--- src/rtl/pcie_tl_switch.sv ---
// ============================================================================
// Module   : pcie_tl_switch
// Purpose  : NCH-port transaction-layer switch. Per-input FIFOs feed a
//            round-robin arbiter that routes packets to per-output FIFOs by
//            destination. Includes pop counters and a control FSM.
// Revision : 1.0 - initial release
// ============================================================================
`default_nettype none

module pcie_tl_switch #(
    parameter  int NCH    = 4,
    parameter  int DATA_W = 10,
    parameter  int DEPTH  = 8,
    parameter  int CNT_W  = 5,
    localparam int AW     = $clog2(DEPTH),
    localparam int SW     = $clog2(NCH)
) (
    input  logic                  clk,
    input  logic                  reset,
    input  logic                  init,
    input  logic [AW:0]           low_thr,
    input  logic [AW:0]           high_thr,
    input  logic [NCH-1:0]        push_in,
    input  logic [NCH*DATA_W-1:0] data_in,
    output logic [NCH-1:0]        in_full,
    input  logic [NCH-1:0]        pop_out,
    output logic [NCH*DATA_W-1:0] data_out,
    output logic [NCH-1:0]        out_empty,
    output logic [NCH-1:0]        out_alm_empty,
    output logic [NCH-1:0]        out_alm_full,
    input  logic                  req,
    input  logic [SW-1:0]         idx,
    output logic [CNT_W-1:0]      count,
    output logic                  valid,
    output logic [2:0]            state,
    output logic                  error
);

    localparam logic [2:0] C_RESET  = 3'd0;
    localparam logic [2:0] C_INIT   = 3'd1;
    localparam logic [2:0] C_IDLE   = 3'd2;
    localparam logic [2:0] C_ACTIVE = 3'd3;
    localparam logic [2:0] C_ERROR  = 3'd4;

    logic [2:0]       r_state;
    logic [AW:0]      r_low;
    logic [AW:0]      r_high;
    logic [SW-1:0]    r_ptr;
    logic [CNT_W-1:0] r_count;
    logic             r_valid;

    logic             w_run;
    logic [NCH-1:0]   w_in_empty;
    logic [NCH-1:0]   w_in_full;
    logic [NCH-1:0]   w_out_empty;
    logic [NCH-1:0]   w_out_full;
    logic [NCH-1:0]   w_out_afull;
    logic [NCH-1:0]   w_push_ok;
    logic [NCH-1:0]   w_pop_ok;
    logic [NCH-1:0]   w_elig;
    logic [NCH-1:0]   w_in_pop;
    logic [NCH-1:0]   w_out_push;
    logic [DATA_W-1:0] w_in_head [NCH];
    logic [SW-1:0]     w_in_dest [NCH];
    logic [CNT_W-1:0]  w_cnt     [NCH];
    logic              w_grant_vld;
    logic [SW-1:0]     w_grant_idx;
    logic [DATA_W-1:0] w_grant_data;
    logic [SW-1:0]     w_grant_dest;
    logic              w_err_ev;

    // Pushes and error detection are live in INIT/IDLE/ACTIVE only.
    assign w_run = (r_state == C_INIT) || (r_state == C_IDLE) || (r_state == C_ACTIVE);
    assign w_push_ok = push_in & ~w_in_full & {NCH{w_run}};
    assign w_pop_ok  = pop_out & ~w_out_empty & {NCH{r_state != C_RESET}};
    assign w_err_ev  = w_run && ((|(push_in & w_in_full)) || (|(pop_out & w_out_empty)));

    // Lowest offset from the pointer wins; loop runs high-to-low so it lands last.
    always_comb begin
        w_grant_vld = 1'b0;
        w_grant_idx = '0;
        for (int k = NCH - 1; k >= 0; k--) begin
            if (w_elig[r_ptr + SW'(k)]) begin
                w_grant_vld = 1'b1;
                w_grant_idx = r_ptr + SW'(k);
            end
        end
    end

    assign w_grant_data = w_in_head[w_grant_idx];
    assign w_grant_dest = w_in_dest[w_grant_idx];

    for (genvar i = 0; i < NCH; i++) begin : g_ch
        logic [DATA_W-1:0] r_imem [DEPTH];
        logic [AW-1:0]     r_iwr, r_ird;
        logic [AW:0]       r_iocc;
        logic [DATA_W-1:0] r_omem [DEPTH];
        logic [AW-1:0]     r_owr, r_ord;
        logic [AW:0]       r_oocc;
        logic [CNT_W-1:0]  r_cnt;

        assign w_in_empty[i]  = (r_iocc == '0);
        assign w_in_full[i]   = (r_iocc == (AW+1)'(DEPTH));
        assign w_out_empty[i] = (r_oocc == '0);
        assign w_out_full[i]  = (r_oocc == (AW+1)'(DEPTH));
        assign w_out_afull[i] = (r_oocc >= r_high);
        assign w_in_head[i]   = r_imem[r_ird];
        assign w_in_dest[i]   = r_imem[r_ird][DATA_W-1 -: SW];
        assign w_cnt[i]       = r_cnt;
        assign w_elig[i]      = (r_state == C_ACTIVE) && !w_in_empty[i] &&
                                !w_out_full[w_in_dest[i]] && !w_out_afull[w_in_dest[i]];
        assign w_in_pop[i]    = w_grant_vld && (w_grant_idx == SW'(i));
        assign w_out_push[i]  = w_grant_vld && (w_grant_dest == SW'(i));

        assign in_full[i]                      = w_in_full[i];
        assign out_empty[i]                    = w_out_empty[i];
        assign out_alm_empty[i]                = (r_oocc <= r_low);
        assign out_alm_full[i]                 = w_out_afull[i];
        assign data_out[i*DATA_W +: DATA_W]    = r_omem[r_ord];

        always_ff @(posedge clk) begin
            if (w_push_ok[i]) r_imem[r_iwr] <= data_in[i*DATA_W +: DATA_W];
            if (w_out_push[i]) r_omem[r_owr] <= w_grant_data;
        end

        always_ff @(posedge clk) begin
            if (reset) begin
                r_iwr  <= '0;
                r_ird  <= '0;
                r_iocc <= '0;
                r_owr  <= '0;
                r_ord  <= '0;
                r_oocc <= '0;
                r_cnt  <= '0;
            end else begin
                if (w_push_ok[i])  r_iwr <= r_iwr + 1'b1;
                if (w_in_pop[i])   r_ird <= r_ird + 1'b1;
                r_iocc <= r_iocc + (AW+1)'(w_push_ok[i]) - (AW+1)'(w_in_pop[i]);
                if (w_out_push[i]) r_owr <= r_owr + 1'b1;
                if (w_pop_ok[i]) begin
                    r_ord <= r_ord + 1'b1;
                    r_cnt <= r_cnt + 1'b1;
                end
                r_oocc <= r_oocc + (AW+1)'(w_out_push[i]) - (AW+1)'(w_pop_ok[i]);
            end
        end
    end

    always_ff @(posedge clk) begin
        if (reset) begin
            r_state <= C_RESET;
            r_low   <= (AW+1)'(1);
            r_high  <= (AW+1)'(DEPTH - 1);
            r_ptr   <= '0;
            r_count <= '0;
            r_valid <= 1'b0;
        end else begin
            r_valid <= 1'b0;
            if (req && (r_state != C_RESET)) begin
                r_valid <= 1'b1;
                r_count <= w_cnt[idx];
            end
            if (w_grant_vld) r_ptr <= w_grant_idx + SW'(1);
            case (r_state)
                C_RESET: r_state <= C_INIT;
                C_INIT: begin
                    r_low  <= low_thr;
                    r_high <= high_thr;
                    // The exit check uses thresholds latched on earlier INIT cycles.
                    if (w_err_ev)               r_state <= C_ERROR;
                    else if (!init)             r_state <= (r_low >= r_high) ? C_ERROR : C_IDLE;
                end
                C_IDLE: begin
                    if (w_err_ev)               r_state <= C_ERROR;
                    else if (init)              r_state <= C_INIT;
                    else if (!(&w_in_empty))    r_state <= C_ACTIVE;
                end
                C_ACTIVE: begin
                    if (w_err_ev)               r_state <= C_ERROR;
                    else if (init)              r_state <= C_INIT;
                    else if ((&w_in_empty) && (&w_out_empty)) r_state <= C_IDLE;
                end
                C_ERROR: r_state <= C_ERROR;
                default: r_state <= C_RESET;
            endcase
        end
    end

    assign count = r_count;
    assign valid = r_valid;
    assign state = r_state;
    assign error = (r_state == C_ERROR);

endmodule

`default_nettype wire
--- config.mk ---
export PLATFORM = ihp-sg13g2
export DESIGN_NAME = pcie_tl_switch
export DESIGN_NICKNAME = d
export VERILOG_FILES = /design/src/rtl/pcie_tl_switch.sv
export SDC_FILE = /design/constraint.sdc
export NUM_CORES = 1
export LEC_CHECK = 0
export BUFFER_PORTS_ARGS = -buffer_cell sg13g2_buf_2
export CAP_MARGIN = 30
export CORE_ASPECT_RATIO = 1.25
export CORE_MARGIN = 24
export CORE_UTILIZATION = 55
export DETAILED_ROUTE_END_ITERATION = 12
export PLACE_DENSITY = 0.78
export REMOVE_ABC_BUFFERS = 1
export SLEW_MARGIN = 0
export SYNTH_ARGS = -nofsm -noshare
export SYNTH_HDL_FRONTEND = slang
export SYNTH_SLANG_ARGS = --single-unit
--- constraint.sdc ---
create_clock -name clk -period 2.58 [get_ports clk]
set_input_delay 0.387 -clock clk [delete_from_list [all_inputs] [get_ports clk]]
set_output_delay 0.387 -clock clk [all_outputs]
set_load 0.1 [all_outputs]
==> Word-level counts from Yosys, hierarchy flattened <==
Memory sizes are Yosys's and may differ from the RTL's. A register that Yosys moved wholly into a read port is not among the register bits.
Index checks and enable logic that the tools add are counted.
{ "totals": {"register_bits": 119, "mem_bits_rw": 640, "inputBits": 62, "memories": 8} }
{ "memory_table": {"columns": ["name", "words", "word_bits", "rd", "rd_ports_with_merged_regs", "wr", "line", "rtl"], "rows": [
  ["g_ch[0].r_imem", 8, 10, 1, 1, 1, "94", "logic [DATA_W-1:0] r_imem [DEPTH];"],
  ["g_ch[0].r_omem", 8, 10, 1, 1, 1, "97", "logic [DATA_W-1:0] r_omem [DEPTH];"],
  ["g_ch[1].r_imem", 8, 10, 1, 1, 1, "94", null],
  ["g_ch[1].r_omem", 8, 10, 1, 1, 1, "97", null],
  ["g_ch[2].r_imem", 8, 10, 1, 1, 1, "94", null],
  ["g_ch[2].r_omem", 8, 10, 1, 1, 1, "97", null],
  ["2 more memories", null, null, null, null, null, null, null]
]} }
{ "classes": {"n_addsub": 40, "n_lt_le_gt_ge": 19, "eq_ne": 21, "n_mux": 84, "n_bitwise": 10, "reduce_logical": 55} }
{ "ops": {"columns": ["op", "count"], "rows": [
  ["$mux 3", 25],
  ["$add 3x1->3 const B", 16],
  ["$mux 1", 33],
  ["$add 4x1->4", 8],
  ["$eq 4x4->1 const B", 8],
  ["$logic_not 4->1", 8],
  ["$sub 4x1->4", 8],
  ["$and 4x4->4", 6],
  ["$bmux 1 s2", 12],
  ["$lt 2x3->1 const B", 8],
  ["$logic_and 1x1->1", 23],
  ["$add 5x1->5 const B", 4],
  ["$bmux 10 s2", 1],
  ["$ge 4x4->1", 5],
  ["$mux 10", 2],
  ["$le 4x4->1", 4],
  ["$pmux 3 s5", 1],
  ["$logic_not 1->1", 12],
  ["$mux 2", 6],
  ["$bmux 5 s2", 1],
  ["$mux 5", 2],
  ["$eq 2x2->1 const B", 4],
  ["$not 4->4", 2],
  ["$reduce_and 4->1", 2],
  ["18 further kinds", 28]
]} }

==> Depth between registers and ports, before layout <==
Gate-level depths: netlist (run 1).
{ "logic_depth": {"depth_word": 20, "mapped_depth": 20} }

==> Worst setup path after synthesis (run 1) <==
Ideal clock, no wire load.
{ "synth_timing": {"path_kind": "reg2reg", "start": "register r_state[0] (netlist: state[0])", "end": "memory g_ch[0].r_omem[2][0]", "setup_time_ps": 122, "t_arrival_ps": 2591, "t_required_ps": 2458, "slack_ps": -134, "path_stages_with_launch": 21, "synth_period_minus_slack_ps": 2714, "path_cell_list": "dfrbpq_1 -> buf_2 -> nand3b_1 -> buf_2 -> or2_1 -> buf_1 -> nor2_1 -> and3_1 -> buf_4 -> or4_1 -> buf_4 -> a221oi_1 -> buf_4 -> a21oi_1 -> nand4_1 -> buf_8 -> nor2_1 -> buf_4 -> and4_1 -> buf_4 -> mux2_1"} }
{ "synth_via": {"elab_chain_len": 18, "word_cells_on_any_way": 40, "cone_classes": "eq/ne (1); mux (24); bitwise (1); reduce/logical (14)"} }
{ "synth_lines": {"columns": ["element", "line", "rtl"], "rows": [
  ["from (decl)", "45", "logic [2:0] r_state;"],
  ["from (signal assigned)", "171", "else if (!init) r_state <= (r_low >= r_high) ? C_ERROR : C_IDLE;"],
  ["$eq 3x2->1 *", "110", "assign w_elig[i] = (r_state == C_ACTIVE) && !w_in_empty[i] &&"],
  ["$logic_and 1x1->1 (2 in series)", "110", null],
  ["$logic_and 1x1->1", "111", "!w_out_full[w_in_dest[i]] && !w_out_afull[w_in_dest[i]];"],
  ["$bmux 1 s2", "83", "if (w_elig[r_ptr + SW'(k)]) begin"],
  ["$mux 1 (not written as such)", "83", null],
  ["$mux 2 (4 in series)", "83", null],
  ["$not 2->3 (not written as such)", "90, 91", null],
  ["$bmux 2 s2", "91", "assign w_grant_dest = w_in_dest[w_grant_idx];"],
  ["$mux 2 (not written as such) (2 in series)", "91", null],
  ["$logic_not 2->1", "113", "assign w_out_push[i] = w_grant_vld && (w_grant_dest == SW'(i));"],
  ["$logic_and 1x1->1", "113", null],
  ["$mux 1", "123", "if (w_out_push[i]) r_omem[r_owr] <= w_grant_data;"],
  ["$mux 1 (not written as such)", "123", null],
  ["to (decl)", "97", null]
]} }
Every way passes the cells marked *; elsewhere a longest branch is shown, timed or not. The select of a mux whose other input is x is not followed.

==> metrics, run 1 <==
average size of a mapped cell=24.4 µm²; post-layout util=67.9%; P per Cell Area=382 nW/µm²; synth top area cells=dfrbpq_1 56%, mux2_1 18%, mux4_1 9.4%; Final Hold Fails=0; Worst-Skew Late Latency=370 ps; share of post-route cells with drive strength above 1=12.9%; max-fanout violation count=1; max-cap violations=0; worst-path maximum fanout=8; Post-Syn Area=67900 µm²; WS Path Type=flip-flop to flip-flop; Critical Path AT=3070 ps; clk slew on worst S/H paths=30 ps; Critical Path Sink Type=flip-flop; Final ANT Viol Nets=0; TritonCTS clock tree=built; minimum clock period=2850 ps; Hold Crit Class=primary input to flip-flop; Final Skew=36.7 ps; top cells by count, synth=783 x dfrbpq_1, 666 x mux2_1, 224 x buf_1, 167 x mux4_1, 166 x nor2_1; die height=441 µm; TritonCTS Sinks=783; GRT Residual Overflow=0; crit start category=flip-flop; initial core utilization=55.6%; setup ws final=-265 ps; Mapped Cells=2785; Tapcells=0; num ports=128; Seq/Total Area, Yosys=56.5%; count leader, synth=dfrbpq_1; Slew HR=76.2%; Main synth FF type=dfrbpq_1; DR vias=23012; largest area contributor in the netlist=dfrbpq_1; post-placement worst setup slack=-163 ps; # setup viols final=333; drt via density=5.81; Post-Route WL=118 mm; Peak Freq=351 MHz; outcome=finished with violations; routability cong.=0.506; Layout area overhead=22.1%; Final Cycle Share=110%; Req. time, crit path=2810 ps; dpl hpwl=87.4 mm; initial antenna violation count=0; die area=160000 µm²; #FFs+latches synth=783; area of the core=122000 µm²; setup repair after global routing missed its margin=true; leakage=3.09 µW; level count of the clock H-tree=4; vias in the first global route=24365; row count=103; drt drc=0; Inserted Diodes=0; DR WL/cell=29.8 µm; cts hold-fix bufs=0; IO Port Bufs=127; pin count of the biggest net entering global routing=17; Root Driver=buf_16; nets@finish=4008; first-pass GRT wire length=177 mm; failing checks=max-fanout violations, negative setup slack; all-layer global routing usage=9.41%; DR pass1 iterations=5; Num CTS Buffers=115; Slew @ Worst Pin=597 ps; final slew viol count=0; Ys Warns=1; drt first-iter violations=1204; CTS max path bufs=3; filler cell count in the final layout=5140; Cell variety after synth=39; Die X=362 µm; post-synth top area share=56.5%; Peak VDD IR=0.00469 V
## critical path: stages, from the launching register on
cell      delay [ps]
dfrbpq_2         210
buf_2            100
mux4_1           210
mux2_2           160
inv_2             50
nand4_1          140
and3_1           150
buf_2             90
o21ai_1          160
buf_1            120
buf_2             80
nor2_2            30
a21oi_2           70
nand4_1          280
buf_1            140
nor2_2           100
buf_2            110
buf_1             90
nand3_1           90
buf_4            120
buf_16            80
mux2_1           120
## cell type report
| type | instances | area (µm²) | share of cell area, % |
|---|---|---|---|
| Tie cell | 783 | 5680 | 6.85 |
| Timing Repair Buffer | 590 | 6480 | 7.82 |
| Multi-Input combinational cell | 1617 | 26200 | 31.6 |
| Clock inverter | 1 | 5.44 | 0.00656 |
| Inverter | 56 | 308 | 0.372 |
| Clock buffer | 129 | 5850 | 7.06 |
| Sequential cell | 783 | 38400 | 46.3 |
## layout by cell type, fill, tap and decap left out, types with 8 or more instances in the layout
cell type	synthesis	final
nand3b_1	8	8
inv_1	54	55
nor3_1	17	16
and2_1	38	35
nor4_1	17	14
xnor2_1	52	52
dfrbpq_1	783	777
a221oi_1	11	11
nor4_2	9	12
tiehi	1	783
or2_1	21	20
buf_16	4	133
nand2b_1	37	36
nand4_1	33	33
buf_4	44	17
mux4_1	167	167
buf_2	43	206
nor2b_1	28	23
xor2_1	35	35
o21ai_1	51	51
nand2_1	97	95
mux2_1	666	665
buf_8	13	95
buf_1	224	268
nor3_2	7	8
nand3_1	55	55
nor2_1	166	163
a22oi_1	24	24
a21oi_2	0	9
a21oi_1	45	36
## kinds of logic after synthesis
| logic type | count (synthesis) | synth area share (%) |
|---|---|---|
| mux | 834 | 27.2 |
| flops | 783 | 56.5 |
| simple gates | 562 | 7.41 |
| buf+inv | 384 | 5.08 |
| compound gates | 134 | 1.96 |
| xor+xnor | 87 | 1.86 |
| other cells | 1 | 0.0107 |
## sequential cells by signal, indices dropped and copies added (netlist names), 16 cells and up, named ones only
| name | count |
|---|---|
| g_ch.r_omem | 320 |
| g_ch.r_oocc | 16 |
| g_ch.r_cnt | 20 |
| g_ch.r_iocc | 16 |
| g_ch.r_imem | 320 |
## what timing repair did
item	in CTS	in global routing
pin swaps	39	70
setup buffers	56	54
gates resized for setup	33	119
endpoints found under the setup margin	305	364
## worst paths after layout
| kind | cells after the start | slack (ps) | to | from |
|---|---|---|---|---|
| hold reg to reg | 1 | 270 | g_ch[1].r_omem[6][9]$_DFFE_PP_ | g_ch[1].r_omem[6][9]$_DFFE_PP_ |
| hold / removal | 3 | 190 | r_low[3]$_SDFFE_PP0P_ | low_thr[3] |
| setup / recovery | 21 | -270 | g_ch[0].r_omem[4][0]$_DFFE_PP_ | flip-flop |
| setup reg to reg | 21 | -270 | g_ch[0].r_omem[4][0]$_DFFE_PP_ | flip-flop |
## stage by stage
step	area (µm²)	hold slack [ps]	total power [µW]	setup TNS, ps	std cells
2_1_floorplan	70400	254	19300	-374220	3239
3_3_place_gp	75600	264	20800	-11880	3745
3_5_place_dp	75600	266	20900	-23240	3745
4_1_cts	82000	148	31700	-1570	3929
5_1_grt	82900	27.4	32500	-116130	3959
6_report	82900	187	31600	-50610	3959
## layer usage
layer / up-vias / track usage (%) / wire length (µm)
Metal4: 8 / 0.269 / 3300
Metal2: 10343 / 23.6 / 64700
Metal5: - / 0 / 34
Metal3: 451 / 14.6 / 49900
Metal1: 12210 / - / -
## power by group
| group | internal (µW) | switching, µW |
|---|---|---|
| combinational | 1560 | 1510 |
| sequential | 17500 | 273 |
| clock | 7240 | 3570 |
| total | 26300 | 5350 |
(Power assumes the default switching activity.)
==> inputs of run 2 (changes only) <==
--- a/config.mk
+++ b/config.mk
@@ -5,6 +5,7 @@
 export SDC_FILE = /design/constraint.sdc
 export NUM_CORES = 1
 export LEC_CHECK = 0
+export ABC_AREA = 1
 export BUFFER_PORTS_ARGS = -buffer_cell sg13g2_buf_2
 export CAP_MARGIN = 30
 export CORE_ASPECT_RATIO = 1.25
==> metrics, run 2 <==
filler cell count in the final layout=5706 (was 5140); setup ws final=-347 ps (was -265 ps); count leader, synth=nand2_1 (was dfrbpq_1); Seq/Total Area, Yosys=54.9% (was 56.5%); CTS max path bufs=3 (unchanged); mux contribution to synthesized area=1.30% (was 27.2%); P per Cell Area=432 nW/µm² (was 382 nW/µm²); #FFs+latches synth=783 (unchanged); vias in the first global route=31777 (was 24365); # setup viols final=348 (was 333); Hold Crit Class=primary input to flip-flop (unchanged); crit start category=flip-flop (unchanged); clk slew on worst S/H paths=20 ps (was 30 ps); Final Hold Fails=0 (unchanged); Die X=367 µm (was 362 µm); area of the core=125000 µm² (was 122000 µm²); post-synth top area share=54.9% (was 56.5%); Critical Path AT=3140 ps (was 3070 ps); Post-Route WL=141 mm (was 118 mm); max-fanout violation count=1 (unchanged); worst-path maximum fanout=8 (unchanged); CP most frequent cell=buf_1 (was buf_2); DR WL/cell=24.5 µm (was 29.8 µm); Num CTS Buffers=115 (unchanged); routed wl Metal4=8.41 mm (was 3.30 mm); routed wl Metal3=55.7 mm (was 49.9 mm); nets@finish=5787 (was 4008); Final Cycle Share=113% (was 110%); IO Port Bufs=127 (unchanged); Tapcells=0 (unchanged); failing checks=max-fanout violations, negative setup slack (unchanged); post-synthesis compound-gate area fraction=17.3% (was 1.96%); final setup TNS=-53630 ps (was -50610 ps); die height=446 µm (was 441 µm); cts hold-fix bufs=0 (unchanged); Final Skew=22.5 ps (was 36.7 ps); Root Driver=buf_16 (unchanged); initial antenna violation count=0 (unchanged); Final ANT Viol Nets=0 (unchanged); post-layout util=68.8% (was 67.9%); setup repair after global routing missed its margin=true (unchanged); highest routed layer=Metal5 (unchanged); max-cap violations=0 (unchanged); die area=164000 µm² (was 160000 µm²); CP max-delay cell=dfrbpq_1 (was nand4_1); CP delay by family, top=buffers and inverters (unchanged); Peak VDD IR=0.0129 V (was 0.00469 V); Ys Warns=1 (unchanged); Peak Freq=342 MHz (was 351 MHz); Slew @ Worst Pin=477 ps (was 597 ps); Layout area overhead=23.4% (was 22.1%); wire length on Metal2=76.6 mm (was 64.7 mm); simple-gate area share of the yosys netlist=17.8% (was 7.41%); Cell variety after synth=36 (was 39); WS Path Type=flip-flop to flip-flop (unchanged); drt via density=5.78 (was 5.81); minimum clock period=2930 ps (was 2850 ps); first-pass GRT wire length=213 mm (was 177 mm); Req. time, crit path=2790 ps (was 2810 ps); row count=104 (was 103); drt drc=0 (unchanged); average size of a mapped cell=15.8 µm² (was 24.4 µm²); top cells by count, synth=954 x nand2_1, 829 x o21ai_1, 783 x dfrbpq_1, 326 x a21oi_1, 313 x inv_1 (was 783 x dfrbpq_1, 666 x mux2_1, 224 x buf_1, 167 x mux4_1, 166 x nor2_1); level count of the clock H-tree=4 (unchanged); most common cell after layout, fill and taps aside=nand2_1 (was tiehi); Worst-Skew Late Latency=360 ps (was 370 ps); DR pass1 iterations=5 (unchanged); largest area contributor in the netlist=dfrbpq_1 (unchanged); Main synth FF type=dfrbpq_1 (unchanged); dpl hpwl=106 mm (was 87.4 mm); num ports=128 (unchanged); outcome=finished with violations (unchanged); final slew viol count=0 (unchanged); GRT Residual Overflow=0 (unchanged); drt first-iter violations=2219 (was 1204); Inserted Diodes=0 (unchanged); pin count of the biggest net entering global routing=17 (unchanged); Mapped Cells=4420 (was 2785); delay of the slowest critical-path stage=220 ps (was 280 ps); most frequent cells in the layout=869 x nand2_1, 829 x o21ai_1, 783 x tiehi (was 783 x tiehi, 777 x dfrbpq_1, 665 x mux2_1); Bufs and invs on worst path=19 (was 10); largest family of logic cells by synthesized area=simple AND/OR/NAND/NOR gates (was multiplexers); routability cong.=0.495 (was 0.506); TritonCTS Sinks=783 (unchanged); share of post-route cells with drive strength above 1=12.3% (was 12.9%); Largest regs=g_ch.r_imem (320), g_ch.r_omem (320), g_ch.r_cnt (20) (unchanged); TritonCTS clock tree=built (unchanged); post-synthesis xor/xnor area fraction=0.395% (was 1.86%); DR vias=33154 (was 23012); Critical Path Sink Type=flip-flop (unchanged); Slew HR=81.0% (was 76.2%); all-layer global routing usage=10.8% (was 9.41%); synth top area cells=dfrbpq_1 55%, o21ai_1 11%, nand2_1 9.9% (was dfrbpq_1 56%, mux2_1 18%, mux4_1 9.4%); initial core utilization=55.8% (was 55.6%); leakage=3.03 µW (was 3.09 µW); Post-Syn Area=69900 µm² (was 67900 µm²)
[run 2: changes by cell type in the layout (fill, tap and decap cells not counted), moves of 41 or more]
| cell | previous run | this run |
|---|---|---|
| a21oi_1 | 36 | 323 |
| a22oi_1 | 24 | 135 |
| buf_1 | 268 | 425 |
| buf_2 | 206 | 165 |
| inv_1 | 55 | 306 |
| mux2_1 | 665 | 50 |
| mux4_1 | 167 | 0 |
| nand2_1 | 95 | 869 |
| nand2_2 | 2 | 132 |
| nand2b_1 | 36 | 89 |
| nor2_1 | 163 | 225 |
| nor3_1 | 16 | 71 |
| o21ai_1 | 51 | 829 |
| xnor2_1 | 52 | 10 |
[run 2: path summary, 6_finish.rpt]
kind | startpoint | end | slack (ps) | depth (start not counted)
min | reset | g_ch[3].r_iwr[0]$_SDFFE_PP0P_ | 220 | 2
max reg2reg | flip-flop | r_ptr[0]$_SDFFE_PP0P_ | -350 | 35
max | flip-flop | r_ptr[0]$_SDFFE_PP0P_ | -350 | 35
min reg2reg | g_ch[2].r_omem[2][8]$_DFFE_PP_ | g_ch[2].r_omem[2][8]$_DFFE_PP_ | 270 | 1
[run 2: area by class of cell]
class / count / area [µm²] / area share [%]
clock buffers: 129 / 5850 / 6.79
clock inverters: 1 / 5.44 / 0.00631
inverters: 347 / 2130 / 2.47
multi-input cells: 2949 / 26100 / 30.3
flip-flops and latches: 783 / 38400 / 44.5
tie cells: 783 / 5680 / 6.59
repair buffers: 746 / 8040 / 9.33
[run 2: per-layer routing]
metal	GRT usage, %	up-vias
Metal1	-	17044
Metal2	28.0	14915
Metal3	15.8	1185
Metal4	0.480	10
Metal5	0	-
[run 2: kinds of logic (layout without fill, tap and decap cells)]
group	after synthesis	count (layout)
other	1	783
XOR/XNOR	19	19
multiplexers	50	50
buffers and inverters	687	1223
AO/OA/AOI/OAI	1298	1298
AND/OR/NAND/NOR	1582	1582
flip-flops	783	783
[run 2: metrics by stage]
| stage | power (µW) | area, µm² | hold WS (ps) | std cells | setup slack [ps] |
|---|---|---|---|---|---|
| after floorplan | 23100 | 71800 | 249 | 4862 | -661 |
| after global placement | 26000 | 78400 | 264 | 5531 | -173 |
| after detailed placement | 26200 | 78400 | 268 | 5531 | -196 |
| after CTS | 37100 | 84900 | 175 | 5704 | -46.9 |
| after global routing | 38500 | 86200 | 110 | 5738 | -531 |
| final | 37300 | 86200 | 220 | 5738 | -347 |
[run 2: report_power, final]
part / internal, µW / total, µW / switching (µW)
combinational: 2550 / 7350 / 4800
sequential: 18400 / 19000 / 611
clock: 7240 / 10900 / 3620
total: 28200 / 37300 / 9030
[run 2: what timing repair did]
| item | 4_1_cts | 5_1_grt |
|---|---|---|
| pin swaps | 30 | 57 |
| setup buffers | 43 | 45 |
| resized for setup | 71 | 174 |
| setup endpoints to repair | 321 | 370 |
| endpoints found under the hold margin | 0 | 0 |
==> inputs of run 3 (changes only) <==
--- a/config.mk
+++ b/config.mk
@@ -12,8 +12,10 @@
 export CORE_MARGIN = 24
 export CORE_UTILIZATION = 55
 export DETAILED_ROUTE_END_ITERATION = 12
-export PLACE_DENSITY = 0.78
+export GPL_TIMING_DRIVEN = 0
+export PLACE_DENSITY_LB_ADDON = 0.25
 export REMOVE_ABC_BUFFERS = 1
+export SETUP_SLACK_MARGIN = 0.5
 export SLEW_MARGIN = 0
 export SYNTH_ARGS = -nofsm -noshare
 export SYNTH_HDL_FRONTEND = slang
==> metrics, run 3 (synthesis results as in run 2) <==
post-placement worst setup slack=-2080 ps (was -196 ps); max-cap violations=0 (unchanged); DR WL/cell=29.5 µm (was 24.5 µm); Largest regs=g_ch.r_imem (320), g_ch.r_omem (320), g_ch.r_cnt (20) (unchanged); Slew @ Worst Pin=579 ps (was 477 ps); Final ANT Viol Nets=0 (unchanged); wire length on Metal2=87.8 mm (was 76.6 mm); Num CTS Buffers=115 (unchanged); TritonCTS Sinks=783 (unchanged); Hold Crit Depth=3 (was 2); drt first-iter violations=2996 (was 2219); # setup viols final=379 (was 348); r2r worst-path depth=34 (was 35); Final Hold Fails=0 (unchanged); most common cell after layout, fill and taps aside=o21ai_1 (was nand2_1); leakage=2.91 µW (was 3.03 µW); Peak VDD IR=0.0110 V (was 0.0129 V); all-layer global routing usage=12.4% (was 10.8%); initial antenna violation count=1 (was 0); Tapcells=0 (unchanged); Layout area overhead=30.4% (was 23.4%); first-pass GRT wire length=241 mm (was 213 mm); drt drc=0 (unchanged); TritonCTS clock tree=built (unchanged); Final Cycle Share=127% (was 113%); final std cell area, no fill=91100 µm² (was 86200 µm²); Final Skew=13.9 ps (was 22.5 ps); Worst-Skew Late Latency=360 ps (about the same); dpl hpwl=110 mm (was 106 mm); Hold Crit Class=primary input to flip-flop (unchanged); Die X=367 µm (unchanged); minimum clock period=3280 ps (was 2930 ps); placed inst area=76000 µm² (was 78400 µm²); CP max-delay cell=dfrbpq_1 (unchanged); worst-path maximum fanout=5 (was 8); row count=104 (unchanged); drt via density=6.17 (was 5.78); routed wl Metal3=67.2 mm (was 55.7 mm); outcome=finished with violations (unchanged); Critical Path AT=3510 ps (was 3140 ps); vias in the first global route=33717 (was 31777); crit start category=flip-flop (unchanged); Flop pwr share=50.3% (was 51.1%); clk slew on worst S/H paths=30 ps (was 20 ps); failing checks=max-fanout violations, negative setup slack (unchanged); Comb power frac=20.7% (was 19.7%); num ports=128 (unchanged); routed wl Metal4=17.1 mm (was 8.41 mm); final slew viol count=0 (unchanged); initial core utilization=55.8% (unchanged); Root Driver=buf_16 (unchanged); GRT Residual Overflow=0 (unchanged); Switching Share=25.4% (was 24.2%); Clock Power Share=29.1% (was 29.2%); max-fanout violation count=1 (unchanged); area of the core=125000 µm² (unchanged); Req. time, crit path=2800 ps (was 2790 ps); Critical Path Sink Type=flip-flop (unchanged); Psw=9630 µW (was 9030 µW); routability cong.=0.492 (was 0.495); CTS max path bufs=3 (unchanged); pin count of the biggest net entering global routing=17 (unchanged); internal power=28200 µW (about the same); die area=164000 µm² (unchanged); setup ws final=-702 ps (was -347 ps); WS Path Type=flip-flop to flip-flop (unchanged); DR vias=36092 (was 33154); setup repair after global routing missed its margin=true (unchanged); die height=446 µm (unchanged); CP most frequent cell=buf_1 (unchanged); share of post-route cells with drive strength above 1=16.9% (was 12.3%); cts hold-fix bufs=0 (unchanged); P per Cell Area=415 nW/µm² (was 432 nW/µm²); delay of the slowest critical-path stage=230 ps (was 220 ps); Inserted Diodes=0 (unchanged); DR pass1 iterations=5 (unchanged); Peak Freq=305 MHz (was 342 MHz); Final Power=37900 µW (was 37300 µW); Slew HR=76.9% (was 81.0%); level count of the clock H-tree=4 (unchanged); nets@finish=5898 (was 5787); IO Port Bufs=127 (unchanged); Post-Route WL=172 mm (was 141 mm); most frequent cells in the layout=829 x o21ai_1, 783 x tiehi, 772 x dfrbpq_1 (was 869 x nand2_1, 829 x o21ai_1, 783 x tiehi)
==> run 3: metal layers <==
metal	vias to the layer above	track usage, %	share of wire (%)
Metal1	17294	-	-
Metal2	16774	31.6	51
Metal3	1974	18.4	39
Metal4	50	1.05	9.9
Metal5	-	0.0189	0.21
==> run 3: worst paths after layout <==
kind,from,end,slack (ps)
setup reg to reg,r_high[0]$_SDFFE_PP1P_,g_ch[1].r_oocc[2]$_SDFF_PP0_,-700
hold reg to reg,g_ch[1].r_ord[2]$_SDFFE_PP0P_,flip-flop,270
hold / removal,data_in[38],g_ch[3].r_imem[7][8]$_DFFE_PP_,230
setup / recovery,r_high[0]$_SDFFE_PP1P_,g_ch[1].r_oocc[2]$_SDFF_PP0_,-700
==> run 3: power by group through the flow <==
stage	Combinational, µW	Sequential (µW)	Clock, µW
final	7820	19000	11000
after global routing	8390	19100	11400
after CTS	7380	19000	10900
after detailed placement	6320	19100	0
after global placement	5750	19200	0
after floorplan	3940	19100	0
==> run 3: critical path, delay by kind of cell (launching register included) <==
kind	cells	cell delay (ps)
AO/OA/AOI/OAI	1	150
buffers and inverters	13	1160
flip-flops	1	230
AND/OR/NAND/NOR	20	1570
==> run 3: area by class of cell <==
class,count,area [µm²]
sequential,783,38400
fill,5064,34200
multi-input combinational,2949,26700
timing repair buffer,857,12300
clock buffer,129,5850
tie,783,5680
inverter,347,2230
clock inverter,1,5.44
==> run 3: timing repair <==
action | CTS | global route
resized for setup | 745 | 246
setup buffers | 234 | 80
pin swaps | 66 | 75
setup endpoints to repair | 433 | 444
==> run 3: stage by stage <==
stage,setup TNS (ps),hold slack [ps],util (%),cells
2_1_floorplan,-142180,249,-,4862
3_3_place_gp,-696720,260,58.2,4989
3_5_place_dp,-622120,265,60.7,5405
4_1_cts,-52820,141,70.8,5769
5_1_grt,-232930,153,72.7,5849
6_report,-162880,234,72.7,5849
